--- src/rtl/imem_pkg.sv ---
// Shared defaults and the response layout for the instruction memory fetch block.
package imem_pkg;

   localparam int DEF_DATA_W = 32;
   localparam int DEF_ADDR_W = 5;

   localparam logic [DEF_DATA_W-1:0] NOP_WORD = 32'h0000_0000;

   typedef struct packed {
      logic [DEF_ADDR_W-1:0] addr;
      logic                  fault;
      logic [DEF_DATA_W-1:0] data;
   } imem_rsp_t;

endpackage

--- src/rtl/imem_rsp_fifo.sv ---
// Show-ahead response FIFO with a synchronous clear; the head entry is always visible on o_data.
module imem_rsp_fifo #(
   parameter int WIDTH = 38,
   parameter int DEPTH = 2
) (
   input  logic             clk,
   input  logic             rst,
   input  logic             i_clear,
   input  logic             i_push,
   input  logic [WIDTH-1:0] i_data,
   input  logic             i_pop,
   output logic             o_valid,
   output logic [WIDTH-1:0] o_data
);

   localparam int PTR_W = (DEPTH > 1) ? $clog2(DEPTH) : 1;
   localparam int CNT_W = $clog2(DEPTH + 1);
   localparam logic [PTR_W-1:0] LAST_PTR = PTR_W'(DEPTH - 1);
   localparam logic [CNT_W-1:0] FULL_CNT = CNT_W'(DEPTH);

   logic [WIDTH-1:0] r_store [DEPTH];
   logic [PTR_W-1:0] r_wrPtr;
   logic [PTR_W-1:0] r_rdPtr;
   logic [CNT_W-1:0] r_count;

   // Pointers wrap explicitly so non-power-of-two depths work.
   function automatic logic [PTR_W-1:0] nextPtr(input logic [PTR_W-1:0] p);
      return (p == LAST_PTR) ? '0 : p + 1'b1;
   endfunction

   always_ff @(posedge clk or posedge rst) begin
      if (rst) begin
         r_wrPtr <= '0;
         r_rdPtr <= '0;
         r_count <= '0;
         for (int i = 0; i < DEPTH; i++) begin
            r_store[i] <= '0;
         end
      end else if (i_clear) begin
         r_wrPtr <= '0;
         r_rdPtr <= '0;
         r_count <= '0;
      end else begin
         if (i_push) begin
            r_store[r_wrPtr] <= i_data;
            r_wrPtr          <= nextPtr(r_wrPtr);
         end
         if (i_pop) begin
            r_rdPtr <= nextPtr(r_rdPtr);
         end
         r_count <= r_count + CNT_W'(i_push) - CNT_W'(i_pop);
      end
   end

   assign o_valid = (r_count != '0);
   assign o_data  = r_store[r_rdPtr];

   // The upstream credit counter makes both of these unreachable.
   assert property (@(posedge clk) disable iff (rst) !(i_push && (r_count == FULL_CNT)));
   assert property (@(posedge clk) disable iff (rst) !(i_pop && (r_count == '0)));

endmodule

--- src/rtl/instr_mem_fetch.sv ---
// Loadable instruction memory with a credit-controlled pipelined fetch port and buffered responses.
module instr_mem_fetch
   import imem_pkg::*;
#(
   parameter int                DATA_W   = DEF_DATA_W,
   parameter int                ADDR_W   = DEF_ADDR_W,
   parameter int                DEPTH    = 32,
   parameter int                READ_LAT = 1,
   parameter logic [DATA_W-1:0] NOP_WORD = imem_pkg::NOP_WORD
) (
   input  logic              clk,
   input  logic              rst,
   input  logic              req_valid,
   output logic              req_ready,
   input  logic [ADDR_W-1:0] req_addr,
   output logic              rsp_valid,
   input  logic              rsp_ready,
   output logic [DATA_W-1:0] rsp_data,
   output logic [ADDR_W-1:0] rsp_addr,
   output logic              rsp_fault,
   input  logic              flush,
   input  logic              wr_en,
   input  logic [ADDR_W-1:0] wr_addr,
   input  logic [DATA_W-1:0] wr_data
);

   localparam int FIFO_D = READ_LAT + 1;
   localparam int CNT_W  = $clog2(FIFO_D + 1);
   localparam int MEM_AW = (DEPTH > 1) ? $clog2(DEPTH) : 1;
   localparam int ENT_W  = ADDR_W + 1 + DATA_W;
   localparam logic [ADDR_W:0]  DEPTH_V = (ADDR_W + 1)'(DEPTH);
   localparam logic [CNT_W-1:0] CREDITS = CNT_W'(FIFO_D);

   logic [DATA_W-1:0]   r_mem [DEPTH];
   logic [READ_LAT-1:0] r_pipeValid;
   logic [READ_LAT-1:0] r_pipeFault;
   logic [ADDR_W-1:0]   r_pipeAddr [READ_LAT];
   logic [DATA_W-1:0]   r_pipeData [READ_LAT];
   logic [CNT_W-1:0]    r_outstanding;
   logic                r_readyEn;

   logic              w_accept;
   logic              w_reqFault;
   logic              w_wrInRange;
   logic              w_push;
   logic              w_pop;
   logic              w_rspValid;
   logic [DATA_W-1:0] w_tailData;
   logic [ENT_W-1:0]  w_pushEntry;
   logic [ENT_W-1:0]  w_headEntry;

   assign w_reqFault  = ({1'b0, req_addr} >= DEPTH_V);
   assign w_wrInRange = ({1'b0, wr_addr} < DEPTH_V);

   // A flush empties everything at this edge, so the redirect request is always admitted.
   assign req_ready = r_readyEn & (flush | (r_outstanding < CREDITS));
   assign w_accept  = req_valid & req_ready;
   assign w_pop     = w_rspValid & rsp_ready & ~flush;
   assign w_push    = r_pipeValid[READ_LAT-1] & ~flush;

   // Array and data path carry no reset so the memory maps onto block RAM and survives rst.
   always_ff @(posedge clk) begin
      if (wr_en && w_wrInRange) begin
         r_mem[wr_addr[MEM_AW-1:0]] <= wr_data;
      end
      if (w_accept) begin
         r_pipeData[0] <= r_mem[req_addr[MEM_AW-1:0]];
      end
      for (int i = 1; i < READ_LAT; i++) begin
         r_pipeData[i] <= r_pipeData[i-1];
      end
   end

   always_ff @(posedge clk or posedge rst) begin
      if (rst) begin
         r_pipeValid <= '0;
         r_pipeFault <= '0;
         for (int i = 0; i < READ_LAT; i++) begin
            r_pipeAddr[i] <= '0;
         end
      end else begin
         r_pipeValid[0] <= w_accept;
         if (w_accept) begin
            r_pipeAddr[0]  <= req_addr;
            r_pipeFault[0] <= w_reqFault;
         end
         for (int i = 1; i < READ_LAT; i++) begin
            r_pipeValid[i] <= r_pipeValid[i-1] & ~flush;
            r_pipeAddr[i]  <= r_pipeAddr[i-1];
            r_pipeFault[i] <= r_pipeFault[i-1];
         end
      end
   end

   // Outstanding count covers both pipeline stages and buffered responses.
   always_ff @(posedge clk or posedge rst) begin
      if (rst) begin
         r_outstanding <= '0;
         r_readyEn     <= 1'b0;
      end else begin
         r_readyEn <= 1'b1;
         if (flush) begin
            r_outstanding <= CNT_W'(w_accept);
         end else begin
            r_outstanding <= r_outstanding + CNT_W'(w_accept) - CNT_W'(w_pop);
         end
      end
   end

   assert property (@(posedge clk) disable iff (rst) r_outstanding <= CREDITS);

   assign w_tailData  = r_pipeFault[READ_LAT-1] ? NOP_WORD : r_pipeData[READ_LAT-1];
   assign w_pushEntry = {r_pipeAddr[READ_LAT-1], r_pipeFault[READ_LAT-1], w_tailData};

   imem_rsp_fifo #(
      .WIDTH (ENT_W),
      .DEPTH (FIFO_D)
   ) u_rspFifo (
      .clk     (clk),
      .rst     (rst),
      .i_clear (flush),
      .i_push  (w_push),
      .i_data  (w_pushEntry),
      .i_pop   (w_pop),
      .o_valid (w_rspValid),
      .o_data  (w_headEntry)
   );

   assign rsp_valid = w_rspValid;
   assign {rsp_addr, rsp_fault, rsp_data} = w_headEntry;

endmodule
--- config.mk ---
export PLATFORM = asap7
export DESIGN_NAME = instr_mem_fetch
export DESIGN_NICKNAME = d
export VERILOG_FILES = /design/src/rtl/imem_pkg.sv /design/src/rtl/imem_rsp_fifo.sv /design/src/rtl/instr_mem_fetch.sv
export SDC_FILE = /design/constraint.sdc
export NUM_CORES = 1
export LEC_CHECK = 0
export BUFFER_PORTS_ARGS = -buffer_cell BUFx2_ASAP7_75t_R
export CAP_MARGIN = 20
export CORE_MARGIN = 0.75
export CORE_UTILIZATION = 67
export CORNER = BC
export CTS_CLUSTER_SIZE = 10
export DETAILED_ROUTE_END_ITERATION = 8
export HOLD_SLACK_MARGIN = 5.0
export PLACE_DENSITY = 0.86
export SLEW_MARGIN = 20
export SYNTH_ARGS = -nofsm -noshare
export SYNTH_HDL_FRONTEND = slang
export SYNTH_SLANG_ARGS = --single-unit
export TNS_END_PERCENT = 5
--- constraint.sdc ---
# times in ps, capacitances in fF
create_clock -name clk -period 720 [get_ports clk]
set_clock_uncertainty 20 [all_clocks]
set_input_delay 216 -clock clk [delete_from_list [all_inputs] [get_ports clk]]
set_output_delay 216 -clock clk [all_outputs]
set_load 2 [all_outputs]
### Yosys cells after proc, flatten, opt, wreduce, memory -nomap -nowiden

Memories as Yosys holds them, arrays and structs flattened.
Index checks and enable logic that the tools add are counted.

* bits in registers: 89
* RAM bits: 1056
* bits of input ports: 48
* output and inout bits: 40
* word-level logic and storage cells: 53
* memories: 2

* $add $sub $neg: 6
* magnitude comparators: 4
* multiplexer cells: 18
* bitwise operators: 9
* reductions and logical operators: 5

Memories
* r_mem: words 32, width 32, rd ports 1, clocked after memory_dff 0, wr ports 1, RTL line instr_mem_fetch.sv:34 `logic [DATA_W-1:0] r_mem [DEPTH];`
* r_pipeData: words 1, width 32, rd ports 1, clocked after memory_dff 0, wr ports 1, RTL line instr_mem_fetch.sv:38 `logic [DATA_W-1:0] r_pipeData [READ_LAT];`

Operators with widths (count)
* two-way mux 38 bit: 4
* bitwise mux 76 bit: 1
* demux 38 bit (select 1 bit): 1
* two-way mux 1 bit: 10
* nonzero test 2 bit: 3
* bitwise AND 1 bit: 5
* adder 2 x 1 -> 2 bit: 2
* greater-or-equal comparator 2 bit, second input constant: 2
* two-way mux 2 bit: 2
* NOT 1 -> 2 bit: 2
* subtractor 2 x 1 -> 2 bit: 2
* adder 1 bit, second input constant: 2
* less-than comparator 2 x 1 -> 1 bit, second input constant: 1
* less-than comparator 2 bit, second input constant: 1
* AND reduction 2 bit: 1
* logical AND 1 bit: 1
* NOT 1 bit: 1
* OR 1 bit: 1

### Depth between registers and ports, before layout

Gate-level depths: netlist of the first run.

* depth after elaboration: 7
* gate-level depth with buffers: 8
* gate-level depth less buffers: 6

### By module

Synthesis of the first run repeated with hierarchy kept, for this count alone.

* cell total of the unflattened synthesis: 5857
* area total of the unflattened synthesis: 754.340 µm²

Modules (own cells, without submodules)
* instr_mem_fetch: instances 1, cells an instance 5464, area an instance 696.195 µm²
* imem_rsp_fifo: instances 1, cells an instance 393, area an instance 58.145 µm²

### Worst setup path before layout of the first run

OpenSTA, ideal clock, no wires.

* path kind: input port to output port
* start: input flush
* end: output req_ready
* arrival time: 237.4 ps
* required time: 484.0 ps
* setup slack: 246.6 ps
* stages on the path: 2
* buffers on the path: 0
* cells stage by stage: NOR2x1 > NOR2x1

* longest elaborated chain between the ends: 2

RTL lines
* start, declared: RTL line instr_mem_fetch.sv:21 `input logic flush,`
* OR 1 bit: RTL line instr_mem_fetch.sv:56 `assign req_ready = r_readyEn & (flush | (r_outstanding < CREDITS));`
* bitwise AND 1 bit: RTL line instr_mem_fetch.sv:56
* end, declared: RTL line instr_mem_fetch.sv:14 `output logic req_ready,`

Every way passes these cells.

### Worst setup path after layout of the first run

* start: register u_rspFifo.r_rdPtr
* end: output rsp_data[7]

* longest elaborated chain between the ends: 4

RTL lines
* start, declared: RTL line imem_rsp_fifo.sv:23 `logic [PTR_W-1:0] r_rdPtr;`
* start signal, assigned: RTL line imem_rsp_fifo.sv:49 `r_rdPtr <= nextPtr(r_rdPtr);`
* NOT 1 -> 2 bit (not written as such): RTL line imem_rsp_fifo.sv:56 `assign o_data = r_store[r_rdPtr];`
* two-way mux 38 bit (not written as such) (3 in series): RTL line imem_rsp_fifo.sv:56
* end, declared: RTL line instr_mem_fetch.sv:18 `output logic [DATA_W-1:0] rsp_data,`

Every way passes these cells. The select of a mux whose other input is x is not followed.

==> impl_metrics.csv, run 1 <==
group,metric,value,unit
global_route,grt_max_degree,99,
clock_tree,ctsResizeCount,0,
setup_path,startpoint,"u_rspFifo.r_rdPtr",
final_layout,syn2layout_area_growth,4.74,%
sta,rsz0062_at_grt,"no",
setup_path,endpoint_kind,"output port",
final_layout,utilization,71.0,%
sta,final.setup.tns,0,ps
setup_path,rrSetupSlack,401,ps
logic_synthesis,synth.avg_cell_area,0.128,sq um
logic_synthesis,synth_top_area_cell,"DFFHQNx1",
die,std_cell_rows,123,
placement,port_buffers,86,
setup_path,cp_top_family,"flip-flops",
clock_tree,cts_setup_buffers,0,
global_route,grt_pass1_vias,44500,
power_and_ir_drop,ir_worst_vdd,0.00349,V
global_route,grt_pass1_wl,24.7,mm
die,core,1110,sq um
sta,hold_viol_final,0,
status,status,"completed",
detailed_routing,firstDrtPassIters,7,
setup_path,cp.depth,4,
setup_path,regToRegStartpoint,"r_outstanding[1]",
power_and_ir_drop,finalPower,0.00856,W
detailed_routing,final_antenna_net_count,0,
hold_path,hp-class,"reg2reg",
die,io_pins,88,
sta,period_share,81.9,%
global_route,track_usage,15.9,%
logic_synthesis,synth_top_area_share,40.9,%
hold_path,whs_path_depth,2,
placement,hpwl,9.53,mm
placement,gp_congestion,0.574,
final_layout,final_layout_size_suffix_gt1_share,19.4,%
detailed_routing,drt-total-wl,16.5,mm
hold_path,hp-start,"r_pipeData[0][27]",
setup_path,crit_arrival,353,ps
global_route,grt_overflow_total,0,
setup_path,setup.worst_path.start_class,"flop",
hold_path,min_to,"u_rspFifo.r_store[27]",
clock_tree,clockRootBuffer,"BUFx8",
clock_tree,cts.sinks,1143,
sta,report.final.slew_viol_count,0,
die,die_y,35.0,um
sta,fmax,1700,MHz
logic_synthesis,synth_seq_cells,1143,
logic_synthesis,synth_cell_types,32,
setup_path,crit_buf_inv,2,
detailed_routing,via_count,50700,
sta,finalSetupViolCount,0,
detailed_routing,drtIter0Drc,1462,
clock_tree,clk_latency,94,ps
logic_synthesis,syn_area,754,sq um
detailed_routing,routedWlPerCell,2.72,um
setup_path,critPathMaxStageDelay,113,ps
clock_tree,cts_max_level,4,
logic_synthesis,synth_cells,5896,
setup_path,path_cells,"BUFx3 > NAND2x1 > OA21x2 > BUFx2",
clock_tree,tritoncts,"done",
sta,fin_crit,589,ps
detailed_routing,via_per_inst,8.33,
final_layout,antenna_cells,0,
power_and_ir_drop,power_density,10800,nW/um^2
power_and_ir_drop,power_leakage,476,nW
setup_path,required,484,ps
clock_tree,cts_buffers,132,
sta,slew_headroom,19.7,%
setup_path,slowest_stage,"DFFASRHQNx1",
die,dieArea,1230,sq um
setup_path,crit_type,"reg2out",
final_layout,fin_nets,5786,
logic_synthesis,yosys_warnings,1,
logic_synthesis,synthTopCellsByArea,"DFFHQNx1 41%, AO21x1 14%, NOR2x1 12%",
setup_path,reg2reg_depth,7,
die,die_w,35.0,um
job,max_cap_viol_count,0,
logic_synthesis,ys_seq_area_share,45.2,%
die,floorplan.initialDensity,67.8,%
clock_tree,hold_buffers,0,
clock_tree,path_clk_slew,8,ps
clock_tree,clock_tree.buffer_depth,3,
detailed_routing,drc,0,
setup_path,timing.rr.end,"r_pipeData[0][2]",
sta,tightest_slew,257,ps
setup_path,path_max_fanout,26,
==> per-stage QoR <==
stage	std cells	hold slack [ps]	setup WS [ps]	area, sq um
after detailed placement	5912	20.0	168	741
after global routing	6090	17.5	126	789
final	6090	16.6	131	789
after CTS	6090	12.9	135	789
after floorplan	5983	18.4	247	757
after global placement	5911	19.4	155	741
==> Yosys cell counts, drive strengths merged <==
master	instances
AO21	1217
DFFHQN	1056
NOR2	1036
BUF	545
NAND2	464
INV	437
OA211	352
OA21	208
AND2	162
DFFASRHQN	87
AOI22	64
AND3	44
OR3	41
OAI21	33
OR4	33
AO221	32
AO32	32
OR2	32
AND4	7
AOI21	6
XNOR2	5
TIEHI	1
TIELO	1
XOR2	1
==> report_power, final <==
part / switching (W) / internal, W
Clock: 0.00105 / 0.00178
Sequential: 0.000476 / 0.00340
Combinational: 0.000777 / 0.00107
==> registers in the layout, summed over array words and instances, names as in the netlist <==
signal             flops
r_pipeData            32
r_outstanding          2
u_rspFifo.r_store     74
r_mem               1024
r_pipeValid            1
r_readyEn              1
u_rspFifo.r_count      2
u_rspFifo.r_rdPtr      1
r_pipeAddr             5
u_rspFifo.r_wrPtr      1
==> worst max path at each step <==
stage                        end
2_1_floorplan          req_ready
3_3_place_gp   r_pipeData[0][31]
3_5_place_dp   r_pipeData[0][30]
4_1_cts              rsp_data[7]
5_1_grt             rsp_data[14]
6_report             rsp_data[7]
==> routing by layer <==
metal	global-route usage, %	wire length (um)	up-vias
M7	0	0	-
M6	0	4	0
M5	2.81	330	6
M4	3.77	2350	357
M3	33.2	8220	3642
M2	37.6	5640	27700
M1	-	-	19000
==> worst min-delay path: cells and delay by family (launching register included) <==
kind	cells	cell delay, ps
flops	1	39
compound gates	1	12
simple gates	1	7
==> final cells by class <==
type | instances | area (sq um)
Sequential cell | 1143 | 341
Tie cell | 89 | 3.89
Inverter | 437 | 19.2
Multi-Input combinational cell | 3769 | 352
Clock buffer | 167 | 45.7
Clock inverter | 11 | 2.57
Tap cell | 308 | 8.98
Timing Repair Buffer | 166 | 15.6
Fill cell | 5164 | 323
==> logic make-up (layout without fill, tap and decap cells) <==
logic type	count (synthesis)	count (layout)	synth area share, %
AO/OA/AOI/OAI	1944	1944	25.4
flip-flops	1143	1143	45.2
buffers and inverters	982	781	8.00
AND/OR/NAND/NOR	1819	1819	21.3
other	2	89	0.0116
XOR/XNOR	6	6	0.128
==> placed cells by master (no fill, tap or decap), types with 2 or more instances in the layout <==
cell            n
BUFx3          47
XNOR2x2         5
BUFx6f         32
TIEHIx1        88
CKINVDCx12      3
OR4x1          33
AND2x4          2
OR3x1          40
AND2x2        160
INVx1         434
INVx3           2
OA211x2       352
BUFx8           3
BUFx2         115
AND3x1         43
OAI21x1        33
DFFASRHQNx1    87
NOR2x2          9
NOR2x1       1027
INVx8           6
AOI21x1         6
BUFx16f       136
AO32x1         32
NAND2x1       464
AO221x1        32
AOI22x1        64
AND4x2          6
OA21x2        208
AO21x1       1217
OR2x2          32
DFFHQNx1     1056
Power figures use the tool's default switching activity.
==> run 2, diff against run 1 <==
--- a/config.mk
+++ b/config.mk
@@ -8,12 +8,12 @@
 export BUFFER_PORTS_ARGS = -buffer_cell BUFx2_ASAP7_75t_R
 export CAP_MARGIN = 20
 export CORE_MARGIN = 0.75
-export CORE_UTILIZATION = 67
+export CORE_UTILIZATION = 63
 export CORNER = BC
 export CTS_CLUSTER_SIZE = 10
 export DETAILED_ROUTE_END_ITERATION = 8
 export HOLD_SLACK_MARGIN = 5.0
-export PLACE_DENSITY = 0.86
+export PLACE_DENSITY = 0.82
 export SLEW_MARGIN = 20
 export SYNTH_ARGS = -nofsm -noshare
 export SYNTH_HDL_FRONTEND = slang
==> constraint.sdc (replaced) <==
# times in ps, capacitances in fF
create_clock -name clk -period 608 [get_ports clk]
set_clock_uncertainty 20 [all_clocks]
set_input_delay 182.4 -clock clk [delete_from_list [all_inputs] [get_ports clk]]
set_output_delay 182.4 -clock clk [all_outputs]
set_load 2 [all_outputs]
==> run 2 against run 1 <==
Net effect:
- utilization down 4.0 points
- power rose by 19%
- non-clock buffer count up 39
- register-to-register slack lost 79 ps
- via count decreased by 0.20%
- sequential cell count unchanged
- final cell count is 0.77% higher
- largest cell class unchanged
- global-route usage shrank 0.74 points
- first-iteration DRC count shrank 2.6%
- combinational power grew 18%
- sequential share of layout area shrank 0.26 points
- largest power group unchanged
- critical path depth did not move
==> impl_metrics.csv, run 2 (synthesis gave the netlist of run 1 again) <==
group,metric,value,unit
status,status,"completed",
die,core,1190,sq um
die,die_y,36.1,um
setup_path,startpoint,"u_rspFifo.r_rdPtr",
final_layout,largest_reg_flops,1024,
setup_path,cp-endpoint,"rsp_data[30]",
sta,whs,16.9,ps
clock_tree,clk_latency,94,ps
sta,hold_viol_final,0,
die,floorplan.initialDensity,63.6,%
sta,final.setup.tns,0,ps
final_layout,final_layout_size_suffix_gt1_share,20.0,%
job,max_cap_viol_count,0,
power_and_ir_drop,swShare,26.8,%
setup_path,regToRegStartpoint,"r_pipeValid",
clock_tree,clockRootBuffer,"BUFx8",
detailed_routing,drtIter0Drc,1424,
setup_path,slowest_stage,"DFFASRHQNx1",
setup_path,cp_top_family,"flip-flops",
global_route,track_usage,15.2,%
final_layout,antenna_cells,0,
power_and_ir_drop,power_density,12800,nW/um^2
final_layout,syn2layout_area_growth,5.38,%
clock_tree,tritoncts,"done",
power_and_ir_drop,p_int,0.00744,W
placement,gp_congestion,0.581,
placement,hpwl,10.2,mm
clock_tree,cts_buffers,132,
setup_path,crit_type,"reg2out",
setup_path,cp.depth,4,
detailed_routing,final_antenna_net_count,0,
global_route,grt_pass1_vias,44300,
power_and_ir_drop,ir_worst_vdd,0.00461,V
clock_tree,path_clk_slew,9,ps
final_layout,layout.cells.non_filler,6137,
power_and_ir_drop,power_leakage,482,nW
placement,place_area,745,sq um
setup_path,rrSetupSlack,322,ps
global_route,grt_max_degree,103,
placement,dp.cells,5960,
setup_path,critPathMaxStageDelay,93,ps
setup_path,required,406,ps
placement,port_buffers,86,
sta,slew_headroom,26.8,%
setup_path,timing.rr.end,"u_rspFifo.r_store[38]",
clock_tree,cts_max_level,4,
final_layout,final_common_cell,"AO21x1",
final_layout,fin_nets,5825,
detailed_routing,drc,0,
setup_path,crit_arrival,310,ps
setup_path,path_cells,"BUFx6f > NAND2x1 > OA21x2 > BUFx2",
detailed_routing,via_count,50600,
setup_path,setup.worst_path.start_class,"flop",
clock_tree,cts_setup_buffers,0,
sta,fmax,1950,MHz
clock_tree,hold_buffers,0,
power_and_ir_drop,power.switching,0.00272,W
detailed_routing,drt-total-wl,16.8,mm
final_layout,postLayoutCellArea,794,sq um
sta,rsz0062_at_grt,"no",
setup_path,crit_buf_inv,2,
die,die_w,36.1,um
sta,fin_crit,512,ps
clock_tree,clock_tree.buffer_depth,3,
sta,report.final.slew_viol_count,0,
power_and_ir_drop,seqPwrFrac,45.2,%
global_route,grt_pass1_wl,25.0,mm
detailed_routing,via_per_inst,8.25,
detailed_routing,routedWlPerCell,2.74,um
power_and_ir_drop,combPwrFrac,21.5,%
final_layout,mostFrequentLayoutCells,"1217 x AO21x1, 1056 x DFFHQNx1, 1027 x NOR2x1",
power_and_ir_drop,pwr-share-clk,33.3,%
die,io_pins,88,
setup_path,path_max_fanout,33,
die,dieArea,1300,sq um
hold_path,hp-class,"reg2reg",
final_layout,n_fill_cell,5787,
global_route,grt_overflow_total,0,
sta,tightest_slew,234,ps
setup_path,endpoint_kind,"output port",
die,std_cell_rows,127,
clock_tree,cts.sinks,1143,
setup_path,reg2reg_depth,4,
sta,period_share,84.2,%
clock_tree,ctsResizeCount,0,
final_layout,utilization,67.0,%
detailed_routing,firstDrtPassIters,4,
sta,finalSetupViolCount,0,
[run 2: cell count changes in the layout (fill, tap and decap cells not counted)]
cell	delta
CKINVDCx16	+2
BUFx16f	+3
BUFx6f	+13
CKINVDCx12	-3
INVx8	-1
BUFx3	+26
BUFx2	-3
[run 2: through the flow]
stage,worst slack (ps),total power (W)
2_1_floorplan,202,0.00655
3_3_place_gp,104,0.00677
3_5_place_dp,100,0.00680
4_1_cts,97.5,0.0101
5_1_grt,91.5,0.0104
6_report,96.1,0.0102
[run 2: worst reg2reg max path: cells and delay by family (launching register included)]
kind | cells | stage delay, ps
AO/OA/AOI/OAI | 1 | 19
buffers and inverters | 1 | 43
flip-flops | 1 | 57
AND/OR/NAND/NOR | 2 | 127
[run 2: metal layers]
layer  global-route usage [%]  wire, um
M6                          0        11
M3                       31.0      8200
M2                       36.4      6010
M5                       2.71       374
M7                          0         0
M4                       3.76      2220
[run 2: layout make-up]
cell class	instances	area, sq um	share of cell area (%)
Clock inverter	9	2.16	0.272
Clock buffer	167	46.5	5.85
Sequential cell	1143	341	42.9
Timing Repair Buffer	205	19.7	2.49
Tie cell	89	3.89	0.490
Tap cell	318	9.27	1.17
Multi-Input combinational cell	3769	352	44.4
Inverter	437	19.2	2.42
[run 2: how the worst min path moves through the flow]
stage,from,endpoint,slack (ps),cells past startpoint
after floorplan,u_rspFifo.r_store[71],u_rspFifo.r_store[71],18,1
after global placement,u_rspFifo.r_store[71],u_rspFifo.r_store[71],19,1
after detailed placement,u_rspFifo.r_store[74],u_rspFifo.r_store[74],20,1
after CTS,r_pipeData[0][26],u_rspFifo.r_store[26],15,2
after global routing,r_pipeData[0][26],u_rspFifo.r_store[26],19,2
final,r_pipeData[0][26],u_rspFifo.r_store[26],17,2
[run 2: power by group through the flow]
stage | combinational (W) | sequential (W) | clock, W
floorplan | 0.00196 | 0.00459 | 0
global placement | 0.00213 | 0.00464 | 0
detailed placement | 0.00216 | 0.00464 | 0
CTS | 0.00217 | 0.00459 | 0.00338
global route | 0.00228 | 0.00463 | 0.00347
finish | 0.00218 | 0.00460 | 0.00338
==> run 3, diff against run 2 <==
==> constraint.sdc (replaced) <==
# times in ps, capacitances in fF
create_clock -name clk -period 500 [get_ports clk]
set_clock_uncertainty 20 [all_clocks]
set_input_delay 150 -clock clk [delete_from_list [all_inputs] [get_ports clk]]
set_output_delay 150 -clock clk [all_outputs]
set_load 2 [all_outputs]
==> run 3 against run 2 <==
Net effect:
- critical path depth stayed put
- via count increased by 0.70%
- non-clock buffer count grew 47
- combinational power grew 22%
- largest cell class unchanged
- largest power group unchanged
==> impl_metrics.csv, run 3 (synthesis gave the netlist of run 1 again) <==
group,metric,value,unit
die,std_cell_rows,127,
power_and_ir_drop,seqPwrFrac,45.2,%
detailed_routing,drtIter0Drc,1434,
setup_path,path_cells,"BUFx6f > NAND2x1 > OA21x2 > BUFx2",
die,floorplan.initialDensity,63.6,%
power_and_ir_drop,swShare,26.8,%
clock_tree,cts.sinks,1143,
final_layout,syn2layout_area_growth,6.15,%
hold_path,hp-class,"reg2reg",
placement,pre_cts_ws,5.52,ps
detailed_routing,via_per_inst,8.24,
sta,finalSetupViolCount,0,
detailed_routing,via_count,51000,
clock_tree,cts_buffers,132,
power_and_ir_drop,power.switching,0.00332,W
die,die_y,36.1,um
sta,whs,18.4,ps
clock_tree,clockRootBuffer,"BUFx8",
clock_tree,hold_buffers,0,
clock_tree,cts_max_level,4,
setup_path,required,330,ps
final_layout,antenna_cells,0,
setup_path,endpoint_kind,"output port",
global_route,grt_pass1_vias,44800,
setup_path,critPathMaxStageDelay,50,ps
detailed_routing,drc,0,
final_layout,fin_nets,5872,
setup_path,setup.worst_path.start_class,"flop",
setup_path,slowest_stage,"DFFASRHQNx1",
detailed_routing,final_antenna_net_count,0,
power_and_ir_drop,finalPower,0.0124,W
status,status,"completed",
global_route,grt_max_degree,132,
sta,tightest_slew,292,ps
clock_tree,clk_latency,92,ps
final_layout,final_layout_size_suffix_gt1_share,20.6,%
setup_path,rrSetupSlack,227,ps
detailed_routing,drt-total-wl,16.9,mm
setup_path,crit_arrival,274,ps
power_and_ir_drop,pwr-share-clk,33.2,%
sta,slew_headroom,8.78,%
die,io_pins,88,
sta,final.setup.tns,0,ps
clock_tree,tritoncts,"done",
clock_tree,path_clk_slew,9,ps
power_and_ir_drop,ir_worst_vdd,0.00500,V
global_route,grt_overflow_total,0,
sta,period_share,88.8,%
global_route,track_usage,15.2,%
detailed_routing,firstDrtPassIters,5,
sta,fin_crit,444,ps
setup_path,crit_type,"reg2out",
placement,port_buffers,86,
final_layout,final_common_cell,"AO21x1",
placement,hpwl,10.4,mm
power_and_ir_drop,power_density,15500,nW/um^2
global_route,grt_pass1_wl,25.2,mm
sta,rsz0062_at_grt,"no",
placement,gp_congestion,0.577,
clock_tree,cts_setup_buffers,0,
setup_path,path_max_fanout,28,
die,core,1190,sq um
power_and_ir_drop,power_leakage,488,nW
die,dieArea,1300,sq um
sta,report.final.slew_viol_count,0,
sta,hold_viol_final,0,
sta,fmax,2250,MHz
clock_tree,ctsResizeCount,0,
final_layout,mostFrequentLayoutCells,"1217 x AO21x1, 1056 x DFFHQNx1, 1027 x NOR2x1",
detailed_routing,routedWlPerCell,2.73,um
die,die_w,36.1,um
job,max_cap_viol_count,0,
clock_tree,clock_tree.buffer_depth,3,
final_layout,largest_reg_flops,1024,
power_and_ir_drop,combPwrFrac,21.6,%
power_and_ir_drop,p_int,0.00904,W
sta,setup_slack,55.9,ps
[run 3: final cells by class]
type                       count  area [sq um]
clock inverter                 9          2.68
sequential                  1143           341
fill                        5728           385
inverter                     437          19.2
tap                          318          9.27
tie                           89          3.89
multi-input combinational   3769           352
timing repair buffer         252          25.3
clock buffer                 164          46.3
[run 3: metrics by stage]
step | utilization [%] | area, sq um | std cells
after floorplan | - | 757 | 5983
after global placement | 63.3 | 750 | 6006
after detailed placement | 63.3 | 750 | 6006
after CTS | 67.4 | 799 | 6179
after global routing | 67.5 | 800 | 6181
final | 67.5 | 800 | 6181
[run 3: metal layers]
metal	wire (um)	track usage (%)	share of wire, %
M7	0	0	0
M3	8180	30.9	48
M5	414	2.91	2.5
M4	2390	3.79	14
M6	0	0	0
M2	5890	36.8	35
[run 3: final timing paths]
check | cells after the start | startpoint | end
max reg2reg | 5 | r_outstanding[1] | r_pipeData[0][6]
min in group asynchronous | 2 | rst | u_rspFifo.r_count[0]
min | 2 | r_pipeData[0][26] | u_rspFifo.r_store[26]
min reg2reg | 2 | r_pipeData[0][26] | u_rspFifo.r_store[26]
max | 4 | u_rspFifo.r_rdPtr | rsp_data[1]
max in group asynchronous | 3 | rst | u_rspFifo.r_store[66]
[run 3: power groups by stage]
stage / combinational [W] / sequential [W] / clock [W]
finish: 0.00267 / 0.00559 / 0.00410
global route: 0.00278 / 0.00563 / 0.00422
CTS: 0.00265 / 0.00559 / 0.00410
detailed placement: 0.00263 / 0.00565 / 0
global placement: 0.00260 / 0.00564 / 0
floorplan: 0.00238 / 0.00558 / 0
[run 3: worst max-delay path: cells and delay by family, from the launching register on]
kind,cells,cell delay [ps]
and+or+nand+nor,1,27
DFF,1,50
buffers and inverters,2,40
AOI/OAI and AO/OA,1,24
